**config.mk**
```make
export PLATFORM = asap7
export DESIGN_NAME = cyclic74_decoder
export DESIGN_NICKNAME = d
export VERILOG_FILES = /design/src/rtl/codec74_pkg.sv /design/src/rtl/syndrome_lfsr.sv /design/src/rtl/cyclic74_decoder.sv
export SDC_FILE = /design/constraint.sdc
export NUM_CORES = 1
export LEC_CHECK = 0
export BUFFER_PORTS_ARGS = -buffer_cell BUFx4_ASAP7_75t_R
export CORE_MARGIN = 1.2
export CORE_UTILIZATION = 53
export CORNER = WC
export CTS_CLUSTER_SIZE = 30
export DETAILED_ROUTE_END_ITERATION = 6
export GPL_TIMING_DRIVEN = 0
export HOLD_SLACK_MARGIN = 3.0
export PLACE_DENSITY = 0.81
export SLEW_MARGIN = 40
export SYNTH_ARGS = -nofsm -noshare
export SYNTH_HDL_FRONTEND = slang
export SYNTH_SLANG_ARGS = --single-unit
```
**constraint.sdc**
```tcl
# times in ps, capacitances in fF
create_clock -name clk -period 345 [get_ports clk]
set_input_delay 34.5 -clock clk [delete_from_list [all_inputs] [get_ports clk]]
set_output_delay 34.5 -clock clk [all_outputs]
set_load 5 [all_outputs]
```
**src/rtl/codec74_pkg.sv**
```systemverilog
// Shared constants and helpers for the cyclic (7,4) Hamming codec, g(x) = x^3 + x + 1.
// The encoder-side checker uses the same syndrome-to-position map.
package codec74_pkg;

    localparam int N = 7;
    localparam int K = 4;
    localparam logic [2:0] G_POLY = 3'b011;

    typedef enum logic {
        ST_IDLE,
        ST_RECV
    } rx_state_e;

    // One division step: the bit enters at x^0 and the x^3 overflow folds back through g.
    function automatic logic [2:0] lfsr_step(input logic [2:0] s, input logic d);
        return {s[1], s[0], d} ^ ({3{s[2]}} & G_POLY);
    endfunction

    // Syndrome equals x^i mod g(x) for a single error at c_i.
    function automatic logic [2:0] syn2pos(input logic [2:0] s);
        logic [2:0] pos;
        case (s)
            3'b001:  pos = 3'd0;
            3'b010:  pos = 3'd1;
            3'b100:  pos = 3'd2;
            3'b011:  pos = 3'd3;
            3'b110:  pos = 3'd4;
            3'b111:  pos = 3'd5;
            3'b101:  pos = 3'd6;
            default: pos = 3'd0;
        endcase
        return pos;
    endfunction

endpackage

```
**src/rtl/syndrome_lfsr.sv**
```systemverilog
// Syndrome register: divides the received polynomial by g(x), one bit per shift.
// clr with shift starts a fresh frame from this bit; clr alone empties the register.
module syndrome_lfsr
    import codec74_pkg::*;
(
    input  logic       clk,
    input  logic       rst_n,
    input  logic       clr,
    input  logic       shift,
    input  logic       din,
    output logic [2:0] syn
);

    logic [2:0] syn_q;
    logic [2:0] syn_d;

    always_comb begin
        syn_d = syn_q;
        if (clr && shift) begin
            syn_d = lfsr_step(3'b000, din);
        end else if (clr) begin
            syn_d = 3'b000;
        end else if (shift) begin
            syn_d = lfsr_step(syn_q, din);
        end
    end

    always_ff @(posedge clk or negedge rst_n) begin
        if (!rst_n) begin
            syn_q <= 3'b000;
        end else begin
            syn_q <= syn_d;
        end
    end

    assign syn = syn_q;

endmodule

```
**src/rtl/cyclic74_decoder.sv**
```systemverilog
// Serial decoder for the systematic cyclic (7,4) Hamming code.
// Collects 7 bits MSB-first, corrects a single error and emits the message in parallel and serially.
module cyclic74_decoder
    import codec74_pkg::*;
#(
    parameter bit CORRECT_EN = 1'b1
) (
    input  logic         clk,
    input  logic         rst_n,
    input  logic         din,
    input  logic         din_valid,
    input  logic         frame_start,
    output logic [K-1:0] word_out,
    output logic         word_valid,
    output logic         err,
    output logic [2:0]   err_pos,
    output logic         dout,
    output logic         dout_valid
);

    rx_state_e    state_q;
    logic [2:0]   bit_cnt_q;
    logic [N-1:0] buf_q;
    logic [2:0]   syn;

    logic         restart;
    logic         last;
    logic         lfsr_clr;
    logic         lfsr_shift;
    logic [N-1:0] frame_full;
    logic [2:0]   syn_full;
    logic [2:0]   pos_full;
    logic         err_full;
    logic [N-1:0] flip_mask;
    logic [N-1:0] corrected;

    logic [K-1:0] word_q;
    logic         word_valid_q;
    logic         err_q;
    logic [2:0]   err_pos_q;
    logic         dout_q;
    logic         dout_valid_q;
    logic [K-2:0] sh_q;
    logic [1:0]   emit_cnt_q;

    // A frame_start always wins, even on what would have been the 7th bit.
    assign restart    = din_valid && frame_start;
    assign last       = din_valid && !frame_start && (state_q == ST_RECV) && (bit_cnt_q == 3'd6);
    assign lfsr_clr   = restart || last;
    assign lfsr_shift = din_valid && ((state_q == ST_RECV) || frame_start) && !last;

    syndrome_lfsr u_lfsr (
        .clk   (clk),
        .rst_n (rst_n),
        .clr   (lfsr_clr),
        .shift (lfsr_shift),
        .din   (din),
        .syn   (syn)
    );

    // Final syndrome includes c0, which is still on din at the closing clock.
    assign frame_full = {buf_q[N-2:0], din};
    assign syn_full   = lfsr_step(syn, din);
    assign err_full   = |syn_full;
    assign pos_full   = syn2pos(syn_full);
    assign flip_mask  = (CORRECT_EN && err_full) ? ({{(N-1){1'b0}}, 1'b1} << pos_full) : '0;
    assign corrected  = frame_full ^ flip_mask;

    always_ff @(posedge clk or negedge rst_n) begin
        if (!rst_n) begin
            state_q   <= ST_IDLE;
            bit_cnt_q <= 3'd0;
            buf_q     <= '0;
        end else if (restart) begin
            state_q   <= ST_RECV;
            bit_cnt_q <= 3'd1;
            buf_q     <= frame_full;
        end else if (state_q == ST_RECV) begin
            if (din_valid) begin
                buf_q     <= frame_full;
                bit_cnt_q <= last ? 3'd0 : bit_cnt_q + 3'd1;
            end else if (bit_cnt_q == 3'd0) begin
                state_q <= ST_IDLE;
            end
        end
    end

    // Output stage: emission runs on clock alone, four cycles per word.
    always_ff @(posedge clk or negedge rst_n) begin
        if (!rst_n) begin
            word_q       <= '0;
            word_valid_q <= 1'b0;
            err_q        <= 1'b0;
            err_pos_q    <= 3'd0;
            dout_q       <= 1'b0;
            dout_valid_q <= 1'b0;
            sh_q         <= '0;
            emit_cnt_q   <= 2'd0;
        end else begin
            word_valid_q <= 1'b0;
            if (last) begin
                word_q       <= corrected[N-1 -: K];
                word_valid_q <= 1'b1;
                err_q        <= err_full;
                err_pos_q    <= pos_full;
                dout_q       <= corrected[N-1];
                dout_valid_q <= 1'b1;
                sh_q         <= corrected[N-2 -: K-1];
                emit_cnt_q   <= 2'd3;
            end else if (emit_cnt_q != 2'd0) begin
                dout_q       <= sh_q[K-2];
                dout_valid_q <= 1'b1;
                sh_q         <= {sh_q[K-3:0], 1'b0};
                emit_cnt_q   <= emit_cnt_q - 2'd1;
            end else begin
                dout_q       <= 1'b0;
                dout_valid_q <= 1'b0;
            end
        end
    end

    assign word_out   = word_q;
    assign word_valid = word_valid_q;
    assign err        = err_q;
    assign err_pos    = err_pos_q;
    assign dout       = dout_q;
    assign dout_valid = dout_valid_q;

endmodule

```
==> flow_summary_export.csv, run 1 <==
group,metric,value,unit
route,drt-m2-wl,146,um
yosys,ys_seq_elements,29,
timing,setup_viol,19,
floorplanning,fp.dieW,8.994,um
yosys,yosysSeqAreaShare,0.4769,
setup_path,path_class,"flip-flop to flip-flop",
route,wl_m3,218,um
floorplanning,core,40.58,um^2
global_route,grt_max_degree,30,
timing,fin_crit_sh,1.124,
timing,hold_violations,0,
timing,timing.final.crit_period,387.6,ps
place,place_area,27.18,um^2
place,place_congestion,0.4980,
clocking,cts.sinks,29,
place,dp_hpwl,285.2,um
yosys,synth_flop_cell,"DFFASRHQNx1",
clocking,clk_latency,73,ps
floorplanning,die_h,8.994,um
route,num_vias,1638,
layout,fin_nets,224,
floorplanning,dieArea,80.89,um^2
power_and_ir_drop,peakVddDrop,4213,uV
timing,rsz0062_at_grt,"yes",
layout,diodes,0,
yosys,ys_async_sr_fraction,1.000,
clocking,clockBufferDepth,2,
setup_path,worstPathArrival,434,ps
route,first_pass_iters,2,
route,drc,0,
route,dr_wl_m4,35,um
place,io_buffer_count,14,
route,drtAntennaViolNets,0,
clocking,cts-buffers-inserted,5,
job,maxCapViolCount,0,
setup_path,critical_path_peak_fanout,6,
route,totalWireLength,409,um
setup_path,critPathLaunchType,"flip-flop",
layout,drive_above_1_share,0.3562,
global_route,grt_pass1_vias,1596,
layout,syn_to_final_growth,26.00,%
clocking,ctsHtreeMaxLevel,2,
timing,tightest_slew,130.6,ps
global_route,track_usage,0.06697,
timing,max_slew_margin,0.5920,
layout,fill_cells,195,
route,wl_per_cell,1.543,um
status,status,"finished with violations",
clocking,cts_tree,"done",
timing,hold_slack,19.35,ps
status,failed_checks,"setup timing",
timing,skew,6.492,ps
yosys,synth_warnings,1,
timing,max_clock_freq,2580,MHz
global_route,grt_pass1_wl,691,um
clocking,cts_root_buffer,"BUFx2",
layout,final_area,29.04,um^2
yosys,synth_cell_type_count,27,
route,drtIter0Drc,32,
route,viasPerCell,6.181,
power_and_ir_drop,power.density,12130,nW/um^2
clocking,clkTransAtPathRegs,42,ps
floorplanning,fp-row-count,23,
global_route,grt_overflow_total,0,
setup_path,critPathCaptureType,"flip-flop",
yosys,netlist_area,23.05,um^2
yosys,synth.avg_cell_area,0.1478,um^2
setup_path,worstPathRequired,392,ps
hold_path,hold_class,"input pin to flip-flop",
power_and_ir_drop,power.leakage,293.2,nW
yosys,synthCells,156,
timing,setup_slack,-42.63,ps
floorplanning,initial_core_util,0.5681,
floorplanning,io_pins,16,
timing,drv_slew,0,
==> metrics by stage <==
step	TNS (ps)	power [mW]	instances	worst slack, ps	utilization
floorplan	-643.9	0.2638	184	-51.10	-
global placement	-972.2	0.2933	244	-67.49	0.6698
detailed placement	-1053	0.2974	244	-71.96	0.6698
CTS	-496.5	0.3503	263	-38.58	0.7118
global route	-670.2	0.3653	265	-46.68	0.7158
finish	-588.7	0.3524	265	-42.63	0.7158
==> flip-flops by register name, summed over array words and instances (netlist names) <==
signal	cells
state_q	1
u_lfsr.syn	3
err_pos	3
word_out	4
buf_q	6
bit_cnt_q	3
sh_q	3
word_valid	1
err	1
dout	1
emit_cnt_q	2
dout_valid	1
==> per-layer routing <==
metal / vias to the layer above / GRT usage / part of all wire
M7: - / 0 / 0
M6: 0 / 0 / 0
M5: 0 / 0.01847 / 0.022
M4: 14 / 0.02607 / 0.086
M3: 89 / 0.1460 / 0.53
M2: 910 / 0.1343 / 0.36
M1: 625 / - / -
==> power by group <==
group          internal (mW)  switching [mW]
Combinational         0.0858          0.0909
Sequential             0.111          0.0184
Clock                 0.0213          0.0248
Total                  0.218           0.134
==> cell families (layout without fill, tap and decap cells) <==
family,after synthesis,in the layout,synth area share
DFF,29,29,0.4769
AOI/OAI and AO/OA,44,44,0.2283
xor gates and xnor gates,2,2,0.01392
other,1,29,0.001898
buffers and inverters,36,71,0.09045
and+or+nand+nor,44,44,0.1885
==> cell usage in the layout, fill, tap and decap left out, types with 4 or more instances in the layout <==
| cell type | instances |
|---|---|
| AND2x2 | 8 |
| AND3x1 | 4 |
| AO21x1 | 15 |
| AO31x2 | 5 |
| AOI21x1 | 8 |
| BUFx2 | 23 |
| BUFx3 | 5 |
| BUFx4 | 14 |
| DFFASRHQNx1 | 29 |
| INVx1 | 23 |
| NAND2x1 | 7 |
| NAND3x1 | 4 |
| OA211x2 | 6 |
| OR3x1 | 5 |
| OR4x1 | 6 |
| TIEHIx1 | 29 |
==> path summary, 6_finish.rpt <==
check	startpoint	end	slack (ps)	cells after the start
worst max-delay path	bit_cnt_q[2]	err_pos[2]	-43	5
worst min-delay path	frame_start	bit_cnt_q[1]	19	3
worst max register to register	bit_cnt_q[2]	err_pos[2]	-43	5
worst min register to register	buf_q[1]	buf_q[1]	83	1
max in group asynchronous	rst_n	u_lfsr.syn[2]	280	3
min in group asynchronous	rst_n	err_pos[1]	25	3
==> worst max-delay path, stage by stage, from the launching register on <==
cell and delay [ps]:
DFFASRHQNx1 102, OR2x2 46, OR5x2 107, INVx4 32, AND4x1 48, AO21x1 26
==> area by class of cell <==
type | instances | area, um^2 | share of cell area
Clock buffer | 7 | 0.6124 | 0.02108
Buffer | 9 | 0.9477 | 0.03263
Tap cell | 46 | 1.341 | 0.04618
Tie cell | 29 | 1.268 | 0.04367
Inverter | 26 | 1.210 | 0.04167
Sequential cell | 29 | 10.99 | 0.3785
Timing Repair Buffer | 29 | 2.566 | 0.08835
Multi-Input combinational cell | 90 | 10.10 | 0.3479
==> synthesized netlist by cell type, types with 4 or more instances <==
| master | number | share of area |
|---|---|---|
| AO31x2 | 5 | 0.051 |
| AO21x1 | 15 | 0.057 |
| INVx1 | 25 | 0.047 |
| OR3x1 | 5 | 0.019 |
| OA211x2 | 6 | 0.030 |
| NAND3x1 | 4 | 0.028 |
| AND2x2 | 10 | 0.038 |
| AOI21x1 | 8 | 0.040 |
| NAND2x1 | 7 | 0.027 |
| AND3x1 | 4 | 0.015 |
| BUFx2 | 6 | 0.019 |
| DFFASRHQNx1 | 29 | 0.48 |
| OR4x1 | 6 | 0.027 |
==> what timing repair did <==
action | 4_1_cts | 5_1_grt
hold buffers | 2 | 1
setup endpoints to repair | 19 | 19
pin swaps | 4 | 1
resized for setup | 5 | 0
hold endpoints to repair | 29 | 1
setup buffers | 11 | 1
No activity file was read; power rests on OpenSTA's default activity.
==> inputs of run 2 (changes only) <==
--- a/config.mk
+++ b/config.mk
@@ -14,6 +14,7 @@
 export GPL_TIMING_DRIVEN = 0
 export HOLD_SLACK_MARGIN = 3.0
 export PLACE_DENSITY = 0.81
+export SKIP_CTS_REPAIR_TIMING = 1
 export SLEW_MARGIN = 40
 export SYNTH_ARGS = -nofsm -noshare
 export SYNTH_HDL_FRONTEND = slang
==> run 2 against run 1 <==
  * The flow still finishes with violations (setup timing)
  * Sequential power rose by 4%
  * Combinational power fell by 4%
  * Final area fell by 1.0%
  * Clock skew fell by 0.12 ps
  * Clock power barely moved
  * Non-clock buffer count fell by 1
  * Count of clock-buffer cells in the layout did not move
  * Worst hold slack improved by 2.6 ps
  * Critical endpoint is now sh_q[0]
==> flow_summary_export.csv, run 2 (synthesis gave the netlist of run 1 again) <==
group,metric,value,unit
timing,timing.final.crit_period,406.5,ps
clocking,cts-buffers-inserted,5,
route,totalWireLength,394,um
hold_path,hold_class,"input pin to flip-flop",
global_route,gr-usage-m4,0.02555,
floorplanning,dieArea,80.89,um^2
setup_path,crit_chain,"OR2x2 -> OR5x2 -> INVx4 -> NOR2x1 -> AO32x1 -> BUFx3",
layout,fin_nets,223,
place,dp_hpwl,285.2,um
layout,finish.utilization,0.7086,
power_and_ir_drop,power.leakage,282.2,nW
global_route,track_usage,0.06260,
place,place_congestion,0.4980,
timing,setup_viol,19,
power_and_ir_drop,total_power,349.5,uW
setup_path,worstPathArrival,475,ps
route,wl_per_cell,1.492,um
timing,drv_slew,0,
route,drc,0,
timing,max_slew_margin,0.3880,
place,io_buffer_count,14,
timing,tightest_slew,195.8,ps
job,maxCapViolCount,0,
place,place_area,27.18,um^2
layout,final_area,28.75,um^2
floorplanning,die_h,8.994,um
route,drtIter0Drc,31,
status,status,"finished with violations",
global_route,grt_pass1_wl,645,um
clocking,clkTransAtPathRegs,40,ps
timing,max_clock_freq,2460,MHz
layout,diodes,0,
route,drtAntennaViolNets,0,
layout,largest_reg_flops,6,
setup_path,critPathSlowestCell,"DFFASRHQNx1",
layout,multi_input_comb_area,10.05,um^2
clocking,clk_latency,73,ps
global_route,m2_usage,0.1283,
global_route,top_usage_layer,"M3",
place,dp.cells,244,
layout,layoutNonFillerInstCount,264,
layout,fill_cells,196,
floorplanning,fp.dieW,8.994,um
global_route,grt_max_degree,30,
clocking,cts_root_buffer,"BUFx2",
clocking,cts_tree,"done",
route,viasPerCell,6.205,
setup_path,critPathTopFamily,"simple AND/OR/NAND/NOR gates",
timing,setup_slack,-61.48,ps
power_and_ir_drop,power.density,12160,nW/um^2
layout,layout_common_cells,"DFFASRHQNx1, TIEHIx1, INVx1, BUFx2, AO21x1",
floorplanning,initial_core_util,0.5681,
layout,drive_above_1_share,0.3394,
global_route,grt_pass1_vias,1485,
setup_path,critPathBufInv,2,
setup_path,critical_path_peak_fanout,6,
status,failed_checks,"setup timing",
clocking,ctsHtreeMaxLevel,2,
power_and_ir_drop,peakVddDrop,4116,uV
timing,rsz0062_at_grt,"yes",
floorplanning,core,40.58,um^2
setup_path,worstPathRequired,413,ps
setup_path,reg2reg_slack,-61,ps
timing,fin_crit_sh,1.178,
timing,skew,6.369,ps
layout,regMostFlops,"buf_q",
layout,ff_latch_area,10.99,um^2
layout,syn_to_final_growth,24.73,%
route,first_pass_iters,4,
global_route,grt_overflow_total,0,
clocking,clockBufferDepth,2,
setup_path,critPathCaptureType,"flip-flop",
floorplanning,fp-row-count,23,
timing,hold_violations,0,
setup_path,critPathMaxStageDelay,118,ps
setup_path,critPathLaunchType,"flip-flop",
route,num_vias,1638,
setup_path,path_class,"flip-flop to flip-flop",
clocking,cts.sinks,29,
global_route,use_m3,0.1333,
floorplanning,io_pins,16,
-- run 2: power by group --
group / internal, mW / leakage, nW / switching, mW / total [mW]
clock network: 0.0213 / 8.96 / 0.0245 / 0.0458
logic: 0.0849 / 207 / 0.0846 / 0.170
registers: 0.111 / 66.5 / 0.0229 / 0.134
total: 0.217 / 282 / 0.132 / 0.350
-- run 2: per-layer routing --
| metal | wire length [um] | vias to the layer above | part of all wire |
|---|---|---|---|
| M5 | 8 | 0 | 0.020 |
| M2 | 142 | 900 | 0.36 |
| M6 | 0 | 0 | 0 |
| M7 | 0 | - | 0 |
| M4 | 36 | 12 | 0.091 |
| M1 | - | 623 | - |
| M3 | 206 | 103 | 0.52 |
-- run 2: worst reg2reg max path, stage delays in order, from the launching register on --
cell         delay (ps)
DFFASRHQNx1         118
OR2x2                48
OR5x2               108
INVx4                29
NOR2x1               24
AO32x1               49
BUFx3                27
-- run 2: through the flow --
stage	hold slack, ps	setup WS, ps	setup TNS [ps]
after floorplan	6.252	-51.10	-643.9
after global placement	62.03	-67.49	-972.2
after detailed placement	62.56	-71.96	-1053
after CTS	-27.16	-78.91	-1177
after global routing	16.97	-66.03	-1060
final	21.91	-61.48	-957.7
-- run 2: final cells by class --
class	count	share of cell area
flip-flops and latches	29	0.3824
inverters	26	0.04107
tie cells	29	0.04412
clock buffers	7	0.02130
multi-input cells	90	0.3494
repair buffers	27	0.08316
well taps	46	0.04665
plain buffers	10	0.03195
-- run 2: path summary, 6_finish.rpt --
kind	startpoint	endpoint	cells past startpoint
setup / recovery	bit_cnt_q[2]	sh_q[0]	6
hold / removal	frame_start	bit_cnt_q[1]	3
setup reg to reg	bit_cnt_q[2]	sh_q[0]	6
hold reg to reg	buf_q[1]	buf_q[1]	1
max in group asynchronous	rst_n	bit_cnt_q[0]	3
min in group asynchronous	rst_n	err_pos[1]	3
